`src/rtl/inst_mem_loader.sv`:
```
// Byte-stream to 56-bit word loader: packs 7 bytes big-endian per word
// and issues one write strobe per word at sequential addresses.
module inst_mem_loader #(
  parameter int WORD_WIDTH     = 56,
  parameter int BYTES_PER_WORD = 7,
  parameter int ADDR_WIDTH     = 8
) (
  input  logic                  clk,
  input  logic                  rst,
  input  logic                  start,
  input  logic                  abort,
  input  logic [ADDR_WIDTH-1:0] base_addr,
  input  logic [ADDR_WIDTH:0]   word_count,
  input  logic                  byte_valid,
  input  logic [7:0]            byte_data,
  output logic                  byte_ready,
  output logic                  mem_write,
  output logic [ADDR_WIDTH-1:0] mem_addr,
  output logic [WORD_WIDTH-1:0] mem_data,
  output logic                  busy,
  output logic                  done
);

  localparam int CW = $clog2(BYTES_PER_WORD);
  localparam logic [ADDR_WIDTH:0] MAX_WORDS =
    (ADDR_WIDTH+1)'(1) << ADDR_WIDTH;
  localparam logic [CW-1:0] LAST_IDX = CW'(BYTES_PER_WORD - 1);

  typedef enum logic [1:0] {
    IDLE, COLLECT, WRITE, DONE
  } state_t;

  state_t                state, state_nx;
  logic [CW-1:0]         byte_cnt;
  logic [ADDR_WIDTH-1:0] addr_cnt;
  logic [ADDR_WIDTH:0]   remaining;
  logic [ADDR_WIDTH:0]   count_clamped;
  logic [WORD_WIDTH-1:0] shift;
  logic [WORD_WIDTH-1:0] shift_nx;
  logic                  accept;
  logic                  last_byte;

  assign count_clamped = (word_count > MAX_WORDS) ? MAX_WORDS : word_count;
  assign accept        = byte_valid && byte_ready;
  assign last_byte     = (byte_cnt == LAST_IDX);
  assign shift_nx      = {shift[WORD_WIDTH-9:0], byte_data};

  always_ff @(posedge clk or posedge rst) begin
    if (rst) state <= IDLE;
    else     state <= state_nx;
  end

  always_comb begin
    state_nx = state;
    if (abort) begin
      state_nx = IDLE;
    end else begin
      unique case (state)
        IDLE: begin
          if (start)
            state_nx = (count_clamped == '0) ? DONE : COLLECT;
        end
        COLLECT: begin
          if (accept && last_byte) state_nx = WRITE;
        end
        WRITE: begin
          state_nx = (remaining == (ADDR_WIDTH+1)'(1)) ? DONE : COLLECT;
        end
        DONE:    state_nx = IDLE;
        default: state_nx = IDLE;
      endcase
    end
  end

  always_comb begin
    busy       = 1'b0;
    byte_ready = 1'b0;
    mem_write  = 1'b0;
    done       = 1'b0;
    unique case (state)
      COLLECT: begin
        busy       = 1'b1;
        byte_ready = 1'b1;
      end
      WRITE: begin
        busy      = 1'b1;
        mem_write = 1'b1;
      end
      DONE:    done = 1'b1;
      default: ;
    endcase
  end

  // mem_addr/mem_data load with the completed word so they hold afterwards
  always_ff @(posedge clk or posedge rst) begin
    if (rst) begin
      byte_cnt  <= '0;
      addr_cnt  <= '0;
      remaining <= '0;
      shift     <= '0;
      mem_addr  <= '0;
      mem_data  <= '0;
    end else if (abort) begin
      byte_cnt <= '0;
      shift    <= '0;
    end else begin
      unique case (state)
        IDLE: begin
          if (start) begin
            addr_cnt  <= base_addr;
            remaining <= count_clamped;
            byte_cnt  <= '0;
          end
        end
        COLLECT: begin
          if (accept) begin
            shift <= shift_nx;
            if (last_byte) begin
              byte_cnt <= '0;
              mem_addr <= addr_cnt;
              mem_data <= shift_nx;
            end else begin
              byte_cnt <= byte_cnt + CW'(1);
            end
          end
        end
        WRITE: begin
          addr_cnt  <= addr_cnt + ADDR_WIDTH'(1);
          remaining <= remaining - (ADDR_WIDTH+1)'(1);
          byte_cnt  <= '0;
        end
        default: ;
      endcase
    end
  end

endmodule
```
`config.mk`:
```
export PLATFORM = asap7
export DESIGN_NAME = inst_mem_loader
export DESIGN_NICKNAME = d
export VERILOG_FILES = /design/src/rtl/inst_mem_loader.sv
export SDC_FILE = /design/constraint.sdc
export NUM_CORES = 1
export LEC_CHECK = 0
export CAP_MARGIN = 30
export CORE_ASPECT_RATIO = 0.8
export CORE_UTILIZATION = 45
export CORNER = BC
export DETAILED_ROUTE_END_ITERATION = 7
export DONT_BUFFER_PORTS = 1
export GPL_ROUTABILITY_DRIVEN = 0
export GPL_TIMING_DRIVEN = 0
export HOLD_SLACK_MARGIN = 5.0
export PLACE_DENSITY = 0.62
export RECOVER_POWER = 25
export SYNTH_ARGS = -nofsm -noshare
export SYNTH_HDL_FRONTEND = slang
export SYNTH_SLANG_ARGS = --single-unit
```
`constraint.sdc`:
```
# times in ps, capacitances in fF
create_clock -name clk -period 335 [get_ports clk]
set_clock_uncertainty 20 [all_clocks]
set_input_delay 33.5 -clock clk [delete_from_list [all_inputs] [get_ports clk]]
set_output_delay 33.5 -clock clk [all_outputs]
set_load 3 [all_outputs]
```
# Yosys cells after proc, flatten, opt, wreduce, memory -nomap -nowiden
# Cells that the tools add are included.
# totals
reg_bits	134
out_inout_bits	68
elab_cells	58
# op_classes
add_sub_neg	3
n_lt_le_gt_ge	1
n_eq_ne	9
mux	23
bitwise_logic	1
reduce_logical	14
# op_table
operator	n
48-bit two-way mux	3
9-bit two-way mux	2
9-bit one-hot mux with 2 select lines	1
8-bit one-hot mux with 2 select lines	1
3-bit two-way mux	4
2-bit two-way mux	5
9-bit by 1-bit equality test with 1-bit output, second input constant	1
9-bit greater-than comparator, second input constant	1
9-bit logical NOT	1
3-bit != test, second input constant	3
3-bit one-hot mux with 3 select lines	1
9-bit by 1-bit subtractor with 9-bit output, second input constant	1
8-bit by 1-bit adder with 8-bit output, second input constant	1
8-bit two-way mux	1
2-bit one-hot mux with 4 select lines	1
3-bit AND reduction	2
2-bit nonzero test	3
2-bit equality test, second input constant	2
1-bit two-way mux	4
2-bit AND reduction	2
4-bit AND reduction	1
4-bit nonzero test	1
3-bit by 1-bit adder with 3-bit output, second input constant	1
3-bit equality test, second input constant	1
6 further kinds	7

# Depth between registers and ports, before layout
# Gate-level depths: netlist of run 1.
# logic_depth
word_depth	7
ltp_mapped	6

# Worst setup path before layout of run 1
# Ideal clock, no wire load.
# synth_timing
path_kind	register to register
from	reg state[1]
to	reg mem_addr[6]
arrival_ps	170.0
required_time_ps	300.3
slack_ps	130.4
path_stages_with_launch	7
period_less_slack_ps	204.6
cell_sequence	DFFASRHQNx1 -> AND2x4 -> AND3x1 -> BUFx3 -> NAND2x2 -> BUFx6f -> OA21x2
# synth_between
elab_chain_len	4
# synth_lines
item	line_no	text
start, declared	33	state_t state, state_nx;
start signal, assigned	50	else state <= state_nx;
2-bit by 1-bit equality test with 1-bit output (*)	80, 107	
1-bit two-way mux	80	unique case (state)
1-bit logical AND	44	assign accept = byte_valid && byte_ready;
4-bit AND reduction (no source line) (*)	--	
end signal, assigned	120	mem_addr <= addr_cnt;
end, declared	18	output logic [ADDR_WIDTH-1:0] mem_addr,
# Every way passes the cells marked *; elsewhere a longest branch is shown, timed or not.
# A chain may end at the register's enable or synchronous reset.

# Worst setup path in the final report of run 1
# layout_timing
from	reg state[1]
to	out busy
# layout_between
elab_chain_len	3
# layout_lines
item	line_no	text
2-bit equality test / 2-bit by 1-bit equality test with 1-bit output (equally long branches)	80	
2-bit OR reduction (no source line) (*)	--	
1-bit two-way mux (*)	80	
end, declared	20	output logic busy,
# Marked as above.

==> results.yml, run 1 <==
layout:
  fin_nets: 883
  antennaDiodeCount: 0
  drive_gt1_share_pct: 29.71
  fillerInstances: 1004
  fin_cells: 957
  area_growth_pct: 26.52
  multiInputGateArea_um2: 32.08
  stdcell_area_um2: 115.0
  seq_area_um2: 50.80
  fin_util_pct: 58.50
critical_path:
  cp_slowest_cell: "DFFASRHQNx1"
  path_delay_family: "flip-flops"
  crit_fanout: 10
  cp_num_buf_inv: 2
  arrival_ps: 222
  end_kind: "output port"
  crit_type: "register to output port"
  cp_data_required_time_ps: 282
  slowest_delay_ps: 59
  worstPathCellList: "INVx3, NAND2x2, BUFx2, NAND2x1"
  startpoint_type: "register"
run_status:
  status: "finished, final reports clean"
sta:
  post-route-period-util_pct: 82.31
  fmax_mhz: 3627
  hold_viol_final: 0
  fin_crit_ps: 275.7
  maxSlewViolCount: 0
  rsz0062_at_grt: "no"
  worst_pin_slew_ps: 227.9
  relSlewSlack_pct: 28.79
  finalSetupViolations: 0
route:
  drc: 0
  drt_iter0_drc: 169
  wire_per_inst_um: 2.100
  vias_per_cell: 7.040
  antenna_left: 0
  via_count: 6737
  drt_pass1_iterations: 4
  finalWirelength_mm: 2.010
synthesis:
  synth_most_common_cell: "DFFASRHQNx1"
  yosys_warnings: 1
  postSynth.asyncResetShare_pct: 100.0
  yosysSeqAreaShare_pct: 55.91
  ys_ff_latch: 134
  syn_avg_cell_area_um2: 0.1617
  ys.flop_type: "DFFASRHQNx1"
  synth_top_area_share_pct: 55.91
  synthTopCellsByArea: "DFFASRHQNx1 56%, OAI22x1 6.7%, AOI21x1 5.9%"
  synth_area_um2: 90.86
  yosys.area.top_type: "DFFASRHQNx1"
  syn_inst: 562
  ys_top_cells_by_count: "134 x DFFASRHQNx1, 93 x INVx1, 52 x AND3x1"
  synth_cell_types: 33
clock_network:
  h-tree-depth: 4
  clockBufferDepth: 2
  clk_pin_slew_ps: 11
  numCtsBuffers: 17
  clockRootBuffer: "BUFx4"
  cts_tree: "built"
  post_cts.repair.setup_buffers: 0
  clock_latency_ps: 62
  clock_sinks: 134
grt:
  grt_util_all_layers_pct: 9.473
  grt_max_degree: 62
  busiest_layer: "M2"
  m2_usage_pct: 22.83
  use_m3_pct: 17.91
  use_m4_pct: 3.427
  grt_pass1_wl_mm: 3.187
  grt_pass1_vias: 6191
  globalRouteOverflowTotal: 0
power:
  peakVddDrop_v: 0.004434
  total_power_mw: 1.310
  power_density_nw_per_um2: 11400
  leakage_nw: 58.06
floorplanning:
  die_w_um: 17.89
  io_pins: 98
  fp-row-count: 46
  start_util_pct: 46.24
  core_um2: 196.5
  dieArea_um2: 263.1
  die_y_um: 14.71
worst_hold_path:
  min_path_type: "input port to asynchronous set/reset pin"
place:
  dp_cells: 789
  dp_hpwl_mm: 1.409
  post_dp_cell_area_um2: 100.0
  io_buffers: 0
job:
  maxCapViolations: 0
## where the power goes
part           total (mW)  internal [mW]  switching, mW
Combinational       0.184         0.0798          0.104
Clock               0.662          0.422          0.239
Sequential          0.465          0.438         0.0262
Total                1.31          0.940          0.370
## path summary, 6_finish.rpt
kind | start | to | slack, ps | cells past startpoint
setup / recovery | state[1]$_DFFE_PP0P_ | busy | 59 | 4
hold / removal | rst | mem_data[55]$_DFFE_PP0P_ | 3 | 5
setup reg to reg | state[1]$_DFFE_PP0P_ | mem_data[1]$_DFFE_PP0P_ | 95 | 7
hold reg to reg | shift[7]$_DFFE_PP0P_ | shift[15]$_DFFE_PP0P_ | 17 | 1
max in group asynchronous | rst | shift[4]$_DFFE_PP0P_ | 75 | 7
min in group clk | byte_valid | state[0]$_DFFE_PP0P_ | 10 | 6
## sequential cells by signal (all words and copies together), names as in the netlist
name	count
mem_data	56
byte_cnt	3
mem_addr	8
shift	48
state	2
addr_cnt	8
remaining	9
## per-stage QoR
stage                     hold WS, ps  setup TNS (ps)  worst slack (ps)
final                           3.313               0             59.26
after floorplan                 7.529               0             31.75
after global routing            6.604               0             49.85
after detailed placement        8.939               0             107.5
after global placement          9.044           -3518            -33.93
after CTS                       7.349               0             60.10
## cell type report
class / count / area share (%)
Sequential cell: 134 / 44.19
Multi-Input combinational cell: 292 / 27.90
Timing Repair Buffer: 139 / 8.814
Tie cell: 134 / 5.098
Clock buffer: 27 / 4.426
Inverter: 97 / 3.792
Buffer: 38 / 3.145
Tap cell: 92 / 2.334
Clock inverter: 4 / 0.3044
## routing by layer
metal  wire length [um]  vias up  share of wire, %
M6                    0        0                 0
M3                  943      508                47
M1                    -     2390                 -
M5                   70        2               3.5
M7                    0        -                 0
M4                  221       91                11
M2                  774     3746                39
## layout by cell type, fill, tap and decap left out, types with 2 or more instances in the layout
master,instances
AO21x1,37
AO22x1,16
OAI22x1,42
OR3x1,5
BUFx3,8
BUFx10,16
INVx2,2
OA211x2,5
OAI21x1,6
BUFx2,161
AND5x1,5
INVx1,92
AOI22x1,4
AO32x1,7
AND2x2,5
DFFASRHQNx1,134
BUFx8,5
NAND2x2,2
BUFx12,3
AND3x1,52
AOI21x1,46
INVx3,4
BUFx6f,10
AND4x1,5
INVx4,2
TIEHIx1,134
NAND2x1,9
NOR2x1,4
OA21x2,28
OR4x1,7
## cells by family (layout without fill, tap and decap cells)
| logic type | Yosys count | in the layout | synth area share, % |
|---|---|---|---|
| AOI/OAI and AO/OA | 195 | 195 | 25.39 |
| buffers and inverters | 135 | 305 | 8.745 |
| DFF | 134 | 134 | 55.91 |
| and+or+nand+nor | 97 | 97 | 9.917 |
| other | 1 | 134 | 0.04814 |
## timing repair
item	in CTS	in global routing
gates resized for setup	0	0
endpoints found under the hold margin	151	0
hold buffers	137	0
## tightest hold or removal path: stages
cell and delay (ps):
BUFx2 10, BUFx2 12, BUFx2 13, INVx3 4, BUFx2 36
Note: power is estimated with default switching activity, not from simulation.
==> run 2, diff against run 1 <==
- clock period: 335 -> 275 ps (I/O delays scaled with it)
==> results.yml, run 2 (synthesis gave the netlist of run 1 again) <==
clock_network:
  clock_latency_ps: 61
  clockBufferDepth: 2
  clk_pin_slew_ps: 12
  h-tree-depth: 4
  clock_sinks: 134
  numCtsBuffers: 17
  cts_tree: "built"
  clockRootBuffer: "BUFx4"
floorplanning:
  die_y_um: 14.71
  core_um2: 196.5
  fp-row-count: 46
  dieArea_um2: 263.1
  io_pins: 98
  start_util_pct: 46.24
  die_w_um: 17.89
critical_path:
  worstSetupStartpoint: "state[1]$_DFFE_PP0P_"
  crit_fanout: 10
  startpoint_type: "register"
  crit_type: "register to output port"
  arrival_ps: 216
  end_kind: "output port"
  reg2reg_from: "state[1]$_DFFE_PP0P_"
  cp_data_required_time_ps: 228
layout:
  top_register: "mem_data"
  drive_gt1_share_pct: 30.51
  area_growth_pct: 27.47
  final_common_cell: "BUFx2"
  final_cell_mix: "167 x BUFx2, 134 x DFFASRHQNx1, 134 x TIEHIx1"
  antennaDiodeCount: 0
  reg_top3: "mem_data: 56 flops, shift: 48 flops, remaining: 9 flops"
  largest_reg_flops: 56
  fin_nets: 892
  stdcell_area_um2: 115.8
  fillerInstances: 1015
  fin_util_pct: 58.94
sta:
  maxSlewViolCount: 0
  worst_pin_slew_ps: 227.4
  relSlewSlack_pct: 28.92
  fmax_mhz: 3795
  finalSetupViolations: 0
  rsz0062_at_grt: "no"
  hold_viol_final: 0
  fin_crit_ps: 263.5
  fin_setup_tns_ps: 0
  post-route-period-util_pct: 95.83
route:
  vias_per_cell: 7.001
  via_count: 6770
  antenna_left: 0
  drc: 0
  drt_iter0_drc: 157
  wire_per_inst_um: 2.096
  drt_pass1_iterations: 4
  finalWirelength_mm: 2.027
run_status:
  status: "finished, final reports clean"
worst_hold_path:
  min_path_type: "input port to asynchronous set/reset pin"
grt:
  grt_pass1_vias: 6266
  grt_pass1_wl_mm: 3.192
  grt_max_degree: 66
  grt_util_all_layers_pct: 9.505
  globalRouteOverflowTotal: 0
place:
  dp_hpwl_mm: 1.408
  post_dp_cell_area_um2: 100.0
  io_buffers: 0
power:
  leakage_nw: 58.88
  peakVddDrop_v: 0.005603
  power_density_nw_per_um2: 13960
job:
  maxCapViolations: 0
==> run 2: cell types whose count changed in the layout (fill, tap and decap cells not counted) <==
cell,delta
BUFx2,+6
BUFx8,+1
BUFx3,+3
INVx4,-1
INVx3,+1
==> run 2: metal layers <==
layer	part of all wire, %	routed length (um)	track usage, %
M2	38	766	22.40
M3	47	960	18.47
M4	11	227	3.367
M5	3.6	73	2.533
M6	0	0	0
M7	0	0	0
==> run 2: path summary, 6_finish.rpt <==
check	endpoint	slack (ps)	cells past startpoint
setup / recovery	busy	11	4
hold / removal	mem_data[20]$_DFFE_PP0P_	4	6
setup reg to reg	mem_data[2]$_DFFE_PP0P_	30	8
hold reg to reg	shift[10]$_DFFE_PP0P_	16	1
max in group asynchronous	mem_data[30]$_DFFE_PP0P_	100	7
min in group clk	addr_cnt[7]$_DFFE_PP0P_	7	5
==> run 2: through the flow <==
stage	hold slack (ps)	setup WS [ps]	power [mW]	std cells
finish	4.187	11.47	1.616	967
floorplan	1.529	70.38	0.7183	695
detailed placement	3.179	47.82	0.7411	789
global placement	3.007	48.80	0.7376	787
global route	3.820	4.412	1.660	967
CTS	5.138	5.325	1.618	964
==> run 2: area by class of cell <==
class	count	area, um^2	area share, %
Multi-Input combinational cell	292	32.08	27.69
Buffer	38	3.616	3.122
Tap cell	92	2.683	2.316
Clock inverter	4	0.3353	0.2895
Tie cell	134	5.861	5.060
Clock buffer	28	5.263	4.544
Timing Repair Buffer	148	10.83	9.353
Sequential cell	134	50.80	43.86
Inverter	97	4.359	3.764
==> run 2: power breakdown <==
part,switching [mW],internal (mW)
Combinational,0.127,0.0994
Clock,0.294,0.530
Sequential,0.0315,0.535
==> run 2: what timing repair did <==
item | 4_1_cts | 5_1_grt
setup endpoints to repair | 0 | 1
hold buffers | 143 | 0
gates resized for setup | 0 | 0
setup buffers | 0 | 3
hold endpoints to repair | 213 | 0
==> run 2: worst max-delay path: stages, from the launching register on <==
cell	delay, ps
DFFASRHQNx1	54
INVx3	21
NAND2x2	19
BUFx2	33
NAND2x1	23
==> run 3, diff against run 2 <==
- CORE_ASPECT_RATIO: 0.8 -> 0.9
- PLACE_DENSITY: 0.62 -> 0.64
- SLEW_MARGIN: default -> 5
- clock period: 275 -> 230 ps (I/O delays scaled with it)
==> results.yml, run 3 (synthesis gave the netlist of run 1 again) <==
layout:
  seq_area_um2: 50.80
  area_growth_pct: 29.76
  final_cell_mix: "182 x BUFx2, 134 x DFFASRHQNx1, 134 x TIEHIx1"
  fin_nets: 914
  top_register: "mem_data"
  drive_gt1_share_pct: 32.55
  antennaDiodeCount: 0
  multiInputGateArea_um2: 32.35
  reg_top3: "mem_data: 56 flops, shift: 48 flops, remaining: 9 flops"
  fillerInstances: 976
  largest_reg_flops: 56
  final_common_cell: "BUFx2"
floorplanning:
  die_y_um: 15.48
  io_pins: 98
  core_um2: 197.2
  die_w_um: 16.98
  fp-row-count: 49
  start_util_pct: 46.08
  dieArea_um2: 262.8
power:
  p_int_mw: 1.376
  leakage_nw: 60.06
  power.share.clock_pct: 49.9
  peakVddDrop_v: 0.005786
  power_switching_mw: 0.5704
  switching_share_pct: 29.31
  power_density_nw_per_um2: 16510
  total_power_mw: 1.946
  comb_power_share_pct: 15.4
  p_seq_share_pct: 34.7
clock_network:
  clock_latency_ps: 62
  cts_tree: "built"
  clock_sinks: 134
  numCtsBuffers: 17
  clockBufferDepth: 2
  clk_pin_slew_ps: 12
  h-tree-depth: 4
  clockRootBuffer: "BUFx4"
route:
  wire_per_inst_um: 2.103
  wl_m4_um: 239
  finalWirelength_mm: 2.092
  wl_m2_um: 740
  drt_pass1_iterations: 4
  drt_iter0_drc: 173
  drc: 0
  vias_per_cell: 6.916
  antenna_left: 0
  via_count: 6881
  dr_wl_m3_mm: 1.058
grt:
  grt_util_all_layers_pct: 9.723
  globalRouteOverflowTotal: 0
  grt_pass1_wl_mm: 3.282
  grt_max_degree: 52
  grt_pass1_vias: 6416
critical_path:
  cp_data_required_time_ps: 257
  startpoint_type: "register"
  arrival_ps: 252
  reg2reg_to: "mem_data[2]$_DFFE_PP0P_"
  reg2reg_from: "state[1]$_DFFE_PP0P_"
  slowest_delay_ps: 48
  end_kind: "register"
  rr_worst_depth: 7
  cp_slowest_cell: "DFFASRHQNx1"
  reg2reg_slack_ps: 5
  crit_fanout: 11
  crit_type: "register to register"
  worstPathCellList: "BUFx3, AND2x4, AND3x1, BUFx4f, BUFx2, AO21x1, OA21x2"
sta:
  finalSetupViolations: 0
  fin_crit_ps: 224.5
  worst_pin_slew_ps: 178.0
  post-route-period-util_pct: 97.61
  fmax_mhz: 4454
  maxSlewViolCount: 0
  hold_viol_final: 0
  fin_setup_tns_ps: 0
  relSlewSlack_pct: 44.39
worst_hold_path:
  hold_path_end: "state[0]$_DFFE_PP0P_"
  min_path_type: "input port to register"
  hold_depth: 7
  hp-start: "byte_valid"
run_status:
  status: "finished, final reports clean"
place:
  dp_hpwl_mm: 1.398
  io_buffers: 0
job:
  maxCapViolations: 0
run 3: metrics by stage:
stage	hold WS, ps	instances	area (um^2)	util [%]	setup slack, ps
after floorplan	-2.971	695	96.69	-	25.38
after global placement	-1.550	793	99.55	50.49	5.984
after detailed placement	-1.560	795	100.2	50.82	4.302
after CTS	6.282	991	117.9	59.77	1.981
after global routing	6.962	995	117.9	59.80	-0.6783
final	9.528	995	117.9	59.80	5.499
run 3: worst max-delay path by stage:
stage	start	endpoint	slack [ps]
2_1_floorplan	state[1]$_DFFE_PP0P_	mem_addr[6]$_DFFE_PP0P_	25
3_3_place_gp	state[1]$_DFFE_PP0P_	mem_addr[0]$_DFFE_PP0P_	6
3_5_place_dp	state[1]$_DFFE_PP0P_	mem_addr[6]$_DFFE_PP0P_	4
4_1_cts	state[1]$_DFFE_PP0P_	mem_addr[0]$_DFFE_PP0P_	2
5_1_grt	state[1]$_DFFE_PP0P_	busy	-0.7
6_report	state[1]$_DFFE_PP0P_	mem_data[2]$_DFFE_PP0P_	5
run 3: layout make-up:
| cell class | count | share of cell area [%] |
|---|---|---|
| multi-input cells | 293 | 27.44 |
| tie cells | 134 | 4.971 |
| inverters | 97 | 3.685 |
| plain buffers | 38 | 3.240 |
| repair buffers | 169 | 10.52 |
| clock inverters | 8 | 0.5812 |
| clock buffers | 24 | 4.056 |
| flip-flops and latches | 134 | 43.08 |
| well taps | 98 | 2.424 |
run 3: what timing repair did:
action                                  CTS  global route
cloned                                    0             1
setup buffers                             3             3
hold buffers                            161             0
pin swaps                                 3             3
gates resized for setup                   6             7
endpoints found under the hold margin   163             0
endpoints found under the setup margin    3            44
run 3: worst max-delay path: cells and delay by family, from the launching register on:
family / cells / cell delay (ps)
flops: 1 / 48
buf+inv: 3 / 69
simple gates: 2 / 35
compound gates: 2 / 33
run 3: layer usage:
| metal | GRT usage [%] | share of wire (%) | vias up |
|---|---|---|---|
| M1 | - | - | 2454 |
| M2 | 22.59 | 35 | 3831 |
| M3 | 19.51 | 51 | 504 |
| M4 | 3.478 | 11 | 90 |
| M5 | 2.191 | 2.5 | 2 |
| M6 | 0 | 0 | 0 |
| M7 | 0 | 0 | - |
run 3: power groups by stage:
stage	clock network, mW	logic (mW)	registers, mW
6_report	0.970	0.300	0.676
2_1_floorplan	0	0.173	0.685
5_1_grt	1.01	0.313	0.677
3_3_place_gp	0	0.191	0.691
4_1_cts	0.974	0.286	0.676
3_5_place_dp	0	0.198	0.689
